[config.mk]
export PLATFORM = asap7
export DESIGN_NAME = counter_bank
export DESIGN_NICKNAME = d
export VERILOG_FILES = /design/src/rtl/counter_bank_pkg.sv /design/src/rtl/counter_channel.sv /design/src/rtl/counter_bank.sv
export SDC_FILE = /design/constraint.sdc
export NUM_CORES = 1
export LEC_CHECK = 0
export BUFFER_PORTS_ARGS = -buffer_cell BUFx2_ASAP7_75t_R
export CORE_ASPECT_RATIO = 0.75
export CORE_MARGIN = 2
export CORE_UTILIZATION = 27
export CORNER = WC
export DETAILED_ROUTE_END_ITERATION = 8
export PLACE_DENSITY = 0.55
export SLEW_MARGIN = 25
export SYNTH_ARGS = -nofsm -noshare
export SYNTH_HDL_FRONTEND = slang
export SYNTH_HIERARCHICAL = 1
export SYNTH_MINIMUM_KEEP_SIZE = 0
export SYNTH_SLANG_ARGS = --single-unit
[constraint.sdc]
# times in ps, capacitances in fF
create_clock -name clock -period 1870 [get_ports clock]
set_input_delay 561 -clock clock [delete_from_list [all_inputs] [get_ports clock]]
set_output_delay 561 -clock clock [all_outputs]
set_load 5 [all_outputs]
[src/rtl/counter_bank_pkg.sv]
// Shared constants for the counter bank: terminal-count modes and config register selects.
package counter_bank_pkg;

  typedef enum logic [1:0] {
    MODE_WRAP   = 2'd0,
    MODE_STOP   = 2'd1,
    MODE_FREE   = 2'd2,
    MODE_RELOAD = 2'd3
  } mode_e;

  localparam logic [1:0] REG_MAX     = 2'd0;
  localparam logic [1:0] REG_LOAD    = 2'd1;
  localparam logic [1:0] REG_CTRL    = 2'd2;
  localparam logic [1:0] REG_FLAGCLR = 2'd3;

endpackage

[src/rtl/counter_channel.sv]
// One up/down counter channel with its own max, reload value, mode and sticky terminal flag.
module counter_channel
  import counter_bank_pkg::*;
#(
  parameter int WIDTH = 8
) (
  input  logic             clk_i,
  input  logic             rst_ni,
  input  logic             strobe_i,
  input  logic             enable_i,
  input  logic             load_i,
  input  logic             up_i,
  input  logic             wr_en_i,
  input  logic [1:0]       wr_reg_i,
  input  logic [WIDTH-1:0] wr_data_i,
  output logic [WIDTH-1:0] count_o,
  output logic             compare_o,
  output logic             tc_flag_o
);

  logic [WIDTH-1:0] count_q, count_d, max_q, max_d, load_q, load_d;
  mode_e            mode_q, mode_d;
  logic             flag_q, flag_d;
  logic             step, reach_term, tc_set;
  logic [WIDTH-1:0] inc_dec;

  assign compare_o  = up_i ? (count_q == max_q) : (count_q == '0);
  // Stop mode parks at terminal, so the strobe is swallowed there.
  assign step       = strobe_i & enable_i & ~((mode_q == MODE_STOP) & compare_o);
  assign inc_dec    = up_i ? (count_q + WIDTH'(1)) : (count_q - WIDTH'(1));
  assign reach_term = up_i ? (inc_dec == max_q) : (inc_dec == '0);
  // A load overrides any step, so it never raises the flag.
  assign tc_set     = ~load_i & step & (compare_o | ((mode_q == MODE_STOP) & reach_term));

  // Next count, config registers and flag; config writes see the pre-edge values.
  always_comb begin
    count_d = count_q;
    max_d   = max_q;
    load_d  = load_q;
    mode_d  = mode_q;
    flag_d  = flag_q | tc_set;
    if (load_i) begin
      count_d = load_q;
    end else if (step) begin
      if (compare_o) begin
        unique case (mode_q)
          MODE_WRAP:   count_d = up_i ? '0 : max_q;
          MODE_RELOAD: count_d = load_q;
          default:     count_d = inc_dec;
        endcase
      end else begin
        count_d = inc_dec;
      end
    end
    if (wr_en_i) begin
      unique case (wr_reg_i)
        REG_MAX:  max_d  = wr_data_i;
        REG_LOAD: load_d = wr_data_i;
        REG_CTRL: mode_d = mode_e'(wr_data_i[1:0]);
        default:  if (!tc_set) flag_d = 1'b0;
      endcase
    end
  end

  // Channel state register with synchronous reset.
  always_ff @(posedge clk_i) begin
    if (!rst_ni) begin
      count_q <= '0;
      max_q   <= '1;
      load_q  <= '0;
      mode_q  <= MODE_WRAP;
      flag_q  <= 1'b0;
    end else begin
      count_q <= count_d;
      max_q   <= max_d;
      load_q  <= load_d;
      mode_q  <= mode_d;
      flag_q  <= flag_d;
    end
  end

  assign count_o   = count_q;
  assign tc_flag_o = flag_q;

endmodule

[src/rtl/counter_bank.sv]
// Multi-channel programmable counter/timer: shared tick prescaler feeding CHANNELS counters.
module counter_bank
  import counter_bank_pkg::*;
#(
  parameter int WIDTH      = 8,
  parameter int CHANNELS   = 4,
  parameter int PRESCALE_W = 8
) (
  input  logic                          clock,
  input  logic                          resetN,
  input  logic                          tick,
  input  logic [PRESCALE_W-1:0]         prescaleDiv,
  input  logic                          cfgWrEn,
  input  logic [$clog2(CHANNELS)-1:0]   cfgChan,
  input  logic [1:0]                    cfgReg,
  input  logic [WIDTH-1:0]              cfgData,
  input  logic [CHANNELS-1:0]           chanEnable,
  input  logic [CHANNELS-1:0]           chanLoad,
  input  logic [CHANNELS-1:0]           upNotDown,
  output logic [CHANNELS*WIDTH-1:0]     countValue,
  output logic [CHANNELS-1:0]           compareOut,
  output logic [CHANNELS-1:0]           tcFlag
);

  logic [PRESCALE_W-1:0]           pc_q, pc_d;
  logic                            strobe;
  logic [CHANNELS-1:0][WIDTH-1:0]  cnt;

  // >= rather than == so lowering the divisor below pc fires on the next tick.
  assign strobe = tick & (pc_q >= prescaleDiv);

  // Prescaler advances only on tick and restarts when it fires.
  always_comb begin
    pc_d = pc_q;
    if (tick) pc_d = strobe ? '0 : pc_q + PRESCALE_W'(1);
  end

  // Prescaler count register.
  always_ff @(posedge clock) begin
    if (!resetN) pc_q <= '0;
    else         pc_q <= pc_d;
  end

  for (genvar i = 0; i < CHANNELS; i++) begin : g_chan
    // Out-of-range cfgChan matches no channel, so the write is dropped.
    logic wr_hit;
    assign wr_hit = cfgWrEn & (32'(cfgChan) == 32'(i));

    counter_channel #(.WIDTH(WIDTH)) u_chan (
      .clk_i     (clock),
      .rst_ni    (resetN),
      .strobe_i  (strobe),
      .enable_i  (chanEnable[i]),
      .load_i    (chanLoad[i]),
      .up_i      (upNotDown[i]),
      .wr_en_i   (wr_hit),
      .wr_reg_i  (cfgReg),
      .wr_data_i (cfgData),
      .count_o   (cnt[i]),
      .compare_o (compareOut[i]),
      .tc_flag_o (tcFlag[i])
    );
  end

  assign countValue = cnt;

endmodule
==> results of run 1 <==
## layout by cell type (no fill, tap or decap), types with 11 or more instances in the layout
master / synthesis / final
OAI22x1: 17 / 17
INVx1: 73 / 72
XOR2x2: 20 / 20
XNOR2x1: 12 / 12
NAND2x1: 99 / 99
OR3x1: 34 / 34
OA222x2: 24 / 24
AO21x1: 43 / 43
OR2x2: 51 / 51
XNOR2x2: 56 / 56
OR4x1: 18 / 18
AND3x1: 26 / 26
AND5x1: 11 / 11
OR5x1: 15 / 15
NOR2x1: 44 / 44
OA211x2: 50 / 50
BUFx2: 80 / 77
OA21x2: 31 / 31
BUFx16f: 0 / 16
OA22x2: 52 / 52
DFFHQNx1: 116 / 116
AND2x2: 20 / 20
AND4x1: 26 / 26
## critical path, cell delays in order
cell     delay (ps)
BUFx2            51
INVx3            42
AND4x1           50
AND5x1           68
OAI22x1          70
INVx1            35
BUFx2            52
## worst min path at each step
stage | from | slack (ps) | end | cells past startpoint
floorplan | g_chan[0].u_chan/max_q[3] | 104 | g_chan[0].u_chan/max_q[3] | 2
global placement | g_chan[2].u_chan/tc_flag_o | 100 | g_chan[2].u_chan/tc_flag_o | 2
detailed placement | g_chan[2].u_chan/tc_flag_o | 100 | g_chan[2].u_chan/tc_flag_o | 2
CTS | g_chan[2].u_chan/tc_flag_o | 101 | g_chan[2].u_chan/tc_flag_o | 2
global route | g_chan[2].u_chan/tc_flag_o | 106 | g_chan[2].u_chan/tc_flag_o | 2
finish | g_chan[2].u_chan/tc_flag_o | 100 | g_chan[2].u_chan/tc_flag_o | 2
## metrics by stage
step                area, sq um  utilization  cells  setup slack (ps)  hold WS, ps
floorplan                   129            -   1021               487          104
finish                      138        0.294   1200               376         99.6
CTS                         138        0.294   1200               380          101
detailed placement          131        0.280   1168               380          100
global placement            131        0.278   1162               385          100
global route                138        0.294   1200               365          106
## power groups by stage
stage / clock (uW) / sequential (uW) / combinational [uW]
2_1_floorplan: 0 / 62.4 / 22.7
3_3_place_gp: 0 / 63.0 / 26.2
3_5_place_dp: 0 / 63.0 / 26.5
4_1_cts: 86.0 / 61.4 / 26.6
5_1_grt: 88.4 / 61.4 / 27.7
6_report: 85.0 / 61.4 / 26.6
## cells by family (layout without fill, tap and decap cells)
| family | after synthesis | count (layout) |
|---|---|---|
| AO/OA/AOI/OAI | 257 | 257 |
| XOR/XNOR | 88 | 88 |
| adder cells (fa/ha/maj) | 6 | 6 |
| buffers and inverters | 192 | 198 |
| flip-flops | 116 | 116 |
| AND/OR/NAND/NOR | 362 | 362 |
## sequential cells by signal, indices dropped and copies added (netlist names)
name and flops:
g_chan.u_chan/max_q 32, g_chan.u_chan/load_q 32, g_chan.u_chan/tc_flag_o 4, g_chan.u_chan/mode_q 8
pc_q 8, g_chan.u_chan/count_o 32
## layer usage
layer / wire length (microns) / track usage / vias up / part of all wire
M3: 1340 / 0.0936 / 588 / 0.42
M4: 321 / 0.0209 / 65 / 0.10
M7: 0 / 0 / - / 0
M5: 63 / 0.0113 / 0 / 0.020
M2: 1440 / 0.143 / 5346 / 0.45
M1: - / - / 3577 / -
M6: 0 / 0 / 0 / 0
## final cells by class
type                    instances  area (sq um)  area share
multi-input cells             713          82.2       0.595
flip-flops and latches        116          33.8       0.245
well taps                     173          5.04      0.0365
clock buffers                  22          5.98      0.0432
inverters                      84          4.04      0.0292
clock inverters                10         0.875     0.00633
repair buffers                 82          6.28      0.0454
==> qor.csv, run 1 <==
stage;metric;value;unit
outcome;status;complete, no violations;
cts;CTS H-Tree Depth;4;
synth;Commonest cells post-synth;DFFHQNx1 (116), NAND2x1 (99), BUFx2 (80);
floorplanning;Initial Util;0.276;
synth;largest family of logic cells by synthesized area;simple AND/OR/NAND/NOR gates;
worst_setup_path;reg2reg setup slack;1211;ps
synth;Post-synth top flop;DFFHQNx1;
power;Clock Power Share;0.491;
worst_setup_path;Critical Path RT;1309;ps
timing;Peak Freq;670;MHz
floorplanning;die height;23.0;microns
grt;total gr overflow;0;
floorplanning;Chip Width;29.3;microns
drt;First DRT Iteration DRCs;251;
timing;final worst path period share;0.799;
worst_setup_path;RR Endpoint;g_chan[2].u_chan/tc_flag_o;
power;Leakage Power;1.80;uW
drt;Vias/cell;7.98;
grt;first-pass GRT wire length;4700;microns
synth;post-synthesis compound-gate area fraction;0.255;
cts;clk slew on worst S/H paths;18;ps
cts;CTS resizes;0;
worst_setup_path;CP Class;in -> out;
floorplanning;Rows;69;
timing;setup violators final;0;
worst_setup_path;Critical Path Source;upNotDown[0];
cts;# hold bufs at CTS;0;
drt;routed len/inst;2.64;microns
floorplanning;IO Pins;76;
synth;Avg Inst Size Synth;0.127;sq um
synth;most frequent cell after synthesis;DFFHQNx1;
power;sequential power share;0.355;
cells_and_area;nets;1054;
drt;Final ANT Viol Nets;0;
timing;RSZ-0062 raised after global routing;no;
cts;root buf cell;BUFx8;
timing;total negative slack;0;ps
worst_setup_path;worst r2r src;g_chan[2].u_chan/count_o[0];
timing;Slew Viols, Final;0;
power;sw frac;0.255;
worst_setup_path;CP Max Fanout;15;
synth;FF+latch count, synth;116;
cells_and_area;Filler cells;2099;
worst_setup_path;Reg2Reg Depth;9;
synth;number of distinct library cells after synthesis;47;
floorplanning;core area;470;sq um
power;Final Total Pwr;173;uW
worst_setup_path;CP startpoint kind;input port;
power;P_sw;44.0;uW
power;peak supply drop;0.713;mV
drt;WL final;3170;microns
worst_hold_path;hold crit path type;reg -> reg;
synth;post-synth top area cell;DFFHQNx1;
synth;area fraction of the dominant cell type after synthesis;0.261;
cts;# clock sinks;116;
synth;Synth Cell Area;129;sq um
cts;post-CTS setup buffers;0;
worst_setup_path;CP Data Arrival Time;933;ps
grt;GRT Overall Usage;0.0548;
power;pwr dens;1250;nW/um^2
floorplanning;Die Area;673;sq um
cells_and_area;share of layout cells above drive strength 1;0.446;
worst_setup_path;crit path capture;compareOut[0];
place;placed wire-length estimate;2320;microns
timing;Slew @ Worst Pin;220;ps
synth;adder-cell area share of the yosys netlist;0.00833;
timing;Hold Vio Cnt, Final;0;
drt;Pre-antenna DRT Iters;4;
synth;Ys Warns;36;
synth;top post-synthesis cells by area;DFFHQNx1 (26%), XNOR2x2 (6.9%), NAND2x1 (6.7%);
synth;post-synthesis cell count;1021;
timing;Max transition margin;0.313;
drt;Vias;9576;
grt;largest net degree at the start of global routing;47;
timing;final setup skew;8.73;ps
cts;clock latency at the later pin of the worst-skew pair;115;ps
power;Cell Int Power;127;uW
synth;async set or reset register ratio after synthesis;0;
cts;deepest clock path buffer count;2;
cells_and_area;area delta synth->final;6.80;%
synth;simple logic cell fraction of the synthesized area;0.262;
timing;fin crit period;1494;ps
grt;vias in the first global route;8308;
place;routability cong.;0.563;
cts;TritonCTS clock tree;built;
worst_setup_path;crit end category;primary output;
cells_and_area;n_diodes;0;
synth;syn nets;1061;
synth;XOR/XNOR share of the synthesized area;0.110;
cts;CTS Buf Count;17;
power;Logic pwr share;0.154;
place;input/output buffers;75;
flow_run;max-cap viol count;0;
drt;DRC errors left;0;
synth;post-synthesis sequential area ratio;0.261;
No activity file was read; power rests on OpenSTA's default activity.
==> inputs of run 2 (changes only) <==
--- a/config.mk
+++ b/config.mk
@@ -5,13 +5,14 @@
 export SDC_FILE = /design/constraint.sdc
 export NUM_CORES = 1
 export LEC_CHECK = 0
+export ABC_AREA = 1
 export BUFFER_PORTS_ARGS = -buffer_cell BUFx2_ASAP7_75t_R
 export CORE_ASPECT_RATIO = 0.75
 export CORE_MARGIN = 2
 export CORE_UTILIZATION = 27
 export CORNER = WC
 export DETAILED_ROUTE_END_ITERATION = 8
-export PLACE_DENSITY = 0.55
+export PLACE_DENSITY = 0.56
 export SLEW_MARGIN = 25
 export SYNTH_ARGS = -nofsm -noshare
 export SYNTH_HDL_FRONTEND = slang
==> constraint.sdc (replaced) <==
# times in ps, capacitances in fF
create_clock -name clock -period 1260 [get_ports clock]
set_input_delay 378 -clock clock [delete_from_list [all_inputs] [get_ports clock]]
set_output_delay 378 -clock clock [all_outputs]
set_load 5 [all_outputs]
==> run 2 against run 1 <==
Net effect:
- clock skew grew 4.3 ps
- synthesized cell count grew 33%
- critical path depth shrank 1
- sequential cell count is the same
- cell count grew 31%
- largest cell class unchanged
- largest power group unchanged
- hold slack lost 1.4 ps
- sequential share of layout area shrank 4.1 points
==> qor.csv, run 2 <==
stage;metric;value;unit
outcome;status;complete, no violations;
timing;Slew @ Worst Pin;225;ps
synth;area fraction of the dominant cell type after synthesis;0.218;
timing;total negative slack;0;ps
worst_setup_path;CP Class;in -> out;
power;Final Total Pwr;278;uW
synth;post-synthesis sequential area ratio;0.218;
synth;FF+latch count, synth;116;
grt;total gr overflow;0;
worst_setup_path;Critical Path Slowest Stage Cell;BUFx2;
synth;Avg Inst Size Synth;0.114;sq um
timing;Max transition margin;0.297;
timing;final worst path period share;0.862;
cells_and_area;nets;1413;
flow_run;max-cap viol count;0;
synth;syn nets;1402;
synth;top post-synthesis cells by area;DFFHQNx1 (22%), NAND2x1 (11%), NOR2x1 (8.7%);
timing;Slew Viols, Final;0;
cts;# hold bufs at CTS;0;
synth;Post-synth top flop;DFFHQNx1;
floorplanning;Chip Width;31.7;microns
synth;Ys Warns;36;
drt;Final ANT Viol Nets;0;
place;routability cong.;0.558;
cts;clk slew on worst S/H paths;17;ps
synth;post-synth top area cell;DFFHQNx1;
timing;fin crit period;1086;ps
cells_and_area;most frequent cells in the layout;NAND2x1 (199), INVx1 (180), NOR2x1 (155), AOI21x1 (116), DFFHQNx1 (116);
cells_and_area;area delta synth->final;7.06;%
drt;WL final;3660;microns
cells_and_area;most common cell after layout, fill and taps aside;NAND2x1;
worst_setup_path;crit end category;primary output;
worst_setup_path;Critical Path RT;882;ps
cells_and_area;share of layout cells above drive strength 1;0.261;
timing;Hold Vio Cnt, Final;0;
place;input/output buffers;75;
cts;CTS resizes;0;
worst_setup_path;CP Data Arrival Time;708;ps
floorplanning;die height;24.8;microns
floorplanning;Rows;76;
cts;# clock sinks;116;
power;pwr dens;1670;nW/um^2
cts;clock latency at the later pin of the worst-skew pair;116;ps
drt;Vias/cell;6.96;
floorplanning;Die Area;785;sq um
synth;number of distinct library cells after synthesis;39;
grt;vias in the first global route;9929;
cts;post-CTS setup buffers;0;
worst_setup_path;slowest stage delay, CP;95;ps
worst_setup_path;CP startpoint kind;input port;
synth;most frequent cell after synthesis;NAND2x1;
cells_and_area;Filler cells;2613;
worst_setup_path;CP cell instances;BUFx2 > BUFx2 > AND5x2 > NOR2x2 > INVx4 > BUFx2;
timing;setup violators final;0;
timing;Peak Freq;921;MHz
cells_and_area;n_diodes;0;
synth;async set or reset register ratio after synthesis;0;
synth;Commonest cells post-synth;NAND2x1 (199), INVx1 (184), NOR2x1 (155);
power;Leakage Power;2.06;uW
drt;DRC errors left;0;
synth;Synth Cell Area;155;sq um
timing;final setup skew;13.1;ps
cts;TritonCTS clock tree;built;
place;placed wire-length estimate;2920;microns
power;peak supply drop;0.968;mV
worst_setup_path;CP Max Fanout;19;
floorplanning;IO Pins;76;
grt;first-pass GRT wire length;5550;microns
cts;root buf cell;BUFx8;
cts;deepest clock path buffer count;2;
drt;Pre-antenna DRT Iters;4;
grt;GRT Overall Usage;0.0561;
cts;CTS Buf Count;17;
drt;First DRT Iteration DRCs;295;
floorplanning;core area;566;sq um
cts;CTS H-Tree Depth;4;
drt;routed len/inst;2.32;microns
cells_and_area;final cell count without fillers;1576;
timing;RSZ-0062 raised after global routing;no;
place;placed insts;1543;
worst_setup_path;critical path's most frequent cell;BUFx2;
worst_setup_path;Reg2Reg Depth;11;
worst_hold_path;cell depth of the worst hold path;2;
grt;largest net degree at the start of global routing;29;
floorplanning;Initial Util;0.274;
drt;Vias;11000;
worst_hold_path;hold crit path type;reg -> reg;
synth;post-synthesis cell count;1362;
-- run 2: cell count changes in the layout (fill, tap and decap cells not counted), sizes merged, moves of 33 or more --
cell,change
AOI22,+33
OR2,-50
AO21,-34
AND2,+47
OAI21,+65
NAND2,+105
NOR2,+116
OA22,-52
INV,+119
AOI21,+114
-- run 2: logic make-up after synthesis --
kind of cell / synth area share
simple gates: 0.311
flops: 0.218
xor+xnor: 0.0991
buf+inv: 0.115
compound gates: 0.251
fa+ha+maj: 0.00526
-- run 2: where the power goes --
group / switching (uW) / internal (uW)
registers: 2.24 / 88.8
clock network: 42.6 / 94.6
logic: 29.4 / 18.5
total: 74.2 / 202
-- run 2: path summary, 6_finish.rpt --
check	startpoint	endpoint	slack, ps
worst max-delay path	upNotDown[0]	compareOut[0]	174
worst max register to register	g_chan[1].u_chan/count_o[1]	g_chan[1].u_chan/tc_flag_o	656
worst min register to register	g_chan[1].u_chan/tc_flag_o	g_chan[1].u_chan/tc_flag_o	98
worst min-delay path	g_chan[1].u_chan/tc_flag_o	g_chan[1].u_chan/tc_flag_o	98
-- run 2: worst max-delay path, delay by kind of cell --
family | cells | cell delay, ps
and+or+nand+nor | 2 | 117
buffers and inverters | 4 | 207
-- run 2: layer usage --
layer / wire length, microns / vias to the layer above / GRT usage
M5: 52 / 0 / 0.00977
M3: 1520 / 494 / 0.0952
M6: 0 / 0 / 0
M7: 0 / - / 0
M1: - / 4341 / -
M2: 1750 / 6081 / 0.151
M4: 331 / 46 / 0.0192
-- run 2: through the flow --
| stage | util | area [sq um] | worst slack [ps] | hold slack (ps) |
|---|---|---|---|---|
| after global placement | 0.280 | 158 | 178 | 98.5 |
| after floorplan | - | 155 | 273 | 95.2 |
| after CTS | 0.293 | 166 | 173 | 98.3 |
| after global routing | 0.294 | 166 | 163 | 103 |
| after detailed placement | 0.280 | 159 | 173 | 99.7 |
| final | 0.294 | 166 | 174 | 98.3 |
-- run 2: final cells by class --
| type | instances | area, sq um | area share |
|---|---|---|---|
| Multi-Input combinational cell | 947 | 104 | 0.623 |
| Sequential cell | 116 | 33.8 | 0.203 |
| Inverter | 209 | 9.80 | 0.0589 |
| Clock buffer | 27 | 7.14 | 0.0430 |
| Timing Repair Buffer | 82 | 6.04 | 0.0363 |
| Tap cell | 191 | 5.57 | 0.0335 |
| Clock inverter | 4 | 0.321 | 0.00193 |
==> inputs of run 3 (changes only) <==
--- a/config.mk
+++ b/config.mk
@@ -9,10 +9,11 @@
 export BUFFER_PORTS_ARGS = -buffer_cell BUFx2_ASAP7_75t_R
 export CORE_ASPECT_RATIO = 0.75
 export CORE_MARGIN = 2
-export CORE_UTILIZATION = 27
+export CORE_UTILIZATION = 50
 export CORNER = WC
+export CTS_CLUSTER_SIZE = 20
 export DETAILED_ROUTE_END_ITERATION = 8
-export PLACE_DENSITY = 0.56
+export PLACE_DENSITY = 0.83
 export SLEW_MARGIN = 25
 export SYNTH_ARGS = -nofsm -noshare
 export SYNTH_HDL_FRONTEND = slang
==> run 3 against run 2 <==
Net effect:
- total power is 11% lower
- combinational power about the same
- critical path depth unchanged
- sequential cell count is the same
- die area shrank 40%
- critical path type unchanged
- largest power group unchanged
==> qor.csv, run 3 (synthesis results as in run 2) <==
stage;metric;value;unit
worst_setup_path;CP startpoint kind;input port;
timing;setup ws final;135;ps
timing;fin crit period;1125;ps
worst_setup_path;Stages on worst setup path;6;
timing;Slew @ Worst Pin;228;ps
place;routability cong.;0.578;
drt;Vias;10900;
grt;total gr overflow;0;
outcome;status;complete, no violations;
worst_setup_path;cell family with most CP delay;buffers and inverters;
cts;clock latency at the later pin of the worst-skew pair;123;ps
worst_setup_path;critical path's most frequent cell;BUFx2;
worst_hold_path;Hold Crit Endpoint;g_chan[3].u_chan/tc_flag_o;
worst_setup_path;crit end category;primary output;
timing;Peak Freq;889;MHz
worst_setup_path;CP Data Arrival Time;747;ps
worst_setup_path;Reg2Reg Depth;11;
drt;First DRT Iteration DRCs;254;
timing;Final Hold Slack;99.5;ps
floorplanning;Initial Util;0.516;
timing;Slew Viols, Final;0;
worst_setup_path;slowest stage delay, CP;92;ps
cts;root buf cell;BUFx4;
worst_setup_path;CP Buf/Inv Count;4;
floorplanning;Die Area;469;sq um
timing;setup violators final;0;
power;Leakage Power;2.02;uW
cells_and_area;Final Util;0.539;
place;placed wire-length estimate;2560;microns
worst_hold_path;hold crit path type;reg -> reg;
drt;DR WL M4;412;microns
timing;final worst path period share;0.893;
place;worst slack, placed;141;ps
floorplanning;Chip Width;24.3;microns
place;input/output buffers;75;
drt;Vias/cell;7.28;
cts;deepest clock path buffer count;2;
grt;GRT Overall Usage;0.0836;
floorplanning;die height;19.3;microns
worst_setup_path;Critical Path RT;882;ps
worst_hold_path;cell depth of the worst hold path;2;
drt;Pre-antenna DRT Iters;3;
drt;Final ANT Viol Nets;0;
worst_setup_path;RR Endpoint;g_chan[1].u_chan/tc_flag_o;
timing;Hold Vio Cnt, Final;0;
drt;WL M2;1280;microns
timing;Max transition margin;0.288;
worst_setup_path;CP Max Fanout;19;
worst_setup_path;CP cell instances;BUFx2 > INVx5 > AND5x1 > NOR2x1 > INVx1 > BUFx2;
cells_and_area;share of layout cells above drive strength 1;0.259;
grt;largest net degree at the start of global routing;46;
worst_setup_path;reg2reg setup slack;659;ps
cells_and_area;Filler cells;1498;
grt;vias in the first global route;10100;
drt;max layer used;M5;
cells_and_area;nets;1410;
power;Final Total Pwr;248;uW
drt;M3 Wirelength;1420;microns
cts;post-CTS setup buffers;0;
worst_hold_path;HP Start;g_chan[3].u_chan/tc_flag_o;
cts;CTS Buf Count;17;
floorplanning;Rows;55;
worst_setup_path;Critical Path Slowest Stage Cell;NOR2x1;
flow_run;max-cap viol count;0;
worst_setup_path;CP Class;in -> out;
floorplanning;IO Pins;76;
drt;WL final;3200;microns
floorplanning;core area;301;sq um
cts;clk slew on worst S/H paths;21;ps
cells_and_area;area delta synth->final;4.38;%
cts;# clock sinks;116;
cells_and_area;most frequent cells in the layout;NAND2x1 (199), INVx1 (180), NOR2x1 (155), AOI21x1 (116), DFFHQNx1 (116);
cts;CTS resizes;0;
cells_and_area;n_diodes;0;
cts;TritonCTS clock tree;built;
cts;# hold bufs at CTS;0;
timing;total negative slack;0;ps
grt;first-pass GRT wire length;5140;microns
worst_setup_path;Critical Path Source;upNotDown[3];
drt;DRC errors left;0;
cts;CTS H-Tree Depth;4;
power;pwr dens;1530;nW/um^2
power;peak supply drop;0.714;mV
timing;final setup skew;7.85;ps
cells_and_area;most common cell after layout, fill and taps aside;NAND2x1;
drt;routed len/inst;2.14;microns
timing;RSZ-0062 raised after global routing;no;
worst_setup_path;worst r2r src;g_chan[1].u_chan/count_o[1];
run 3: per-stage QoR:
stage | instances | instance area (sq um)
6_report | 1492 | 162
5_1_grt | 1492 | 162
4_1_cts | 1490 | 162
3_5_place_dp | 1459 | 156
3_3_place_gp | 1459 | 156
2_1_floorplan | 1362 | 155
run 3: worst min-delay path, cell delays in order, from the launching register on:
cell      delay, ps
DFFHQNx1         77
AO21x1           28
AOI21x1          14
run 3: worst max-delay path by stage:
stage	end
5_1_grt	compareOut[3]
6_report	compareOut[3]
3_5_place_dp	compareOut[3]
2_1_floorplan	compareOut[0]
3_3_place_gp	compareOut[3]
4_1_cts	compareOut[3]
run 3: layout make-up:
cell class                      instances  area [sq um]  share of cell area
Timing Repair Buffer                   79          5.96              0.0368
Inverter                              209          9.80              0.0605
Clock buffer                           27          5.44              0.0336
Clock inverter                          4         0.292             0.00180
Multi-Input combinational cell        947           104               0.639
Tap cell                              110          3.21              0.0198
Sequential cell                       116          33.8               0.209
run 3: power by group:
part | switching, uW | internal [uW] | leakage [uW]
logic | 29.1 | 18.6 | 1.58
registers | 2.17 | 88.4 | 0.320
clock network | 36.4 | 70.9 | 0.116
run 3: per-layer routing:
layer | vias to the layer above | track usage
M1 | 4336 | -
M2 | 5884 | 0.207
M3 | 591 | 0.154
M4 | 55 | 0.0307
M5 | 0 | 0.0176
M6 | 0 | 0
M7 | - | 0
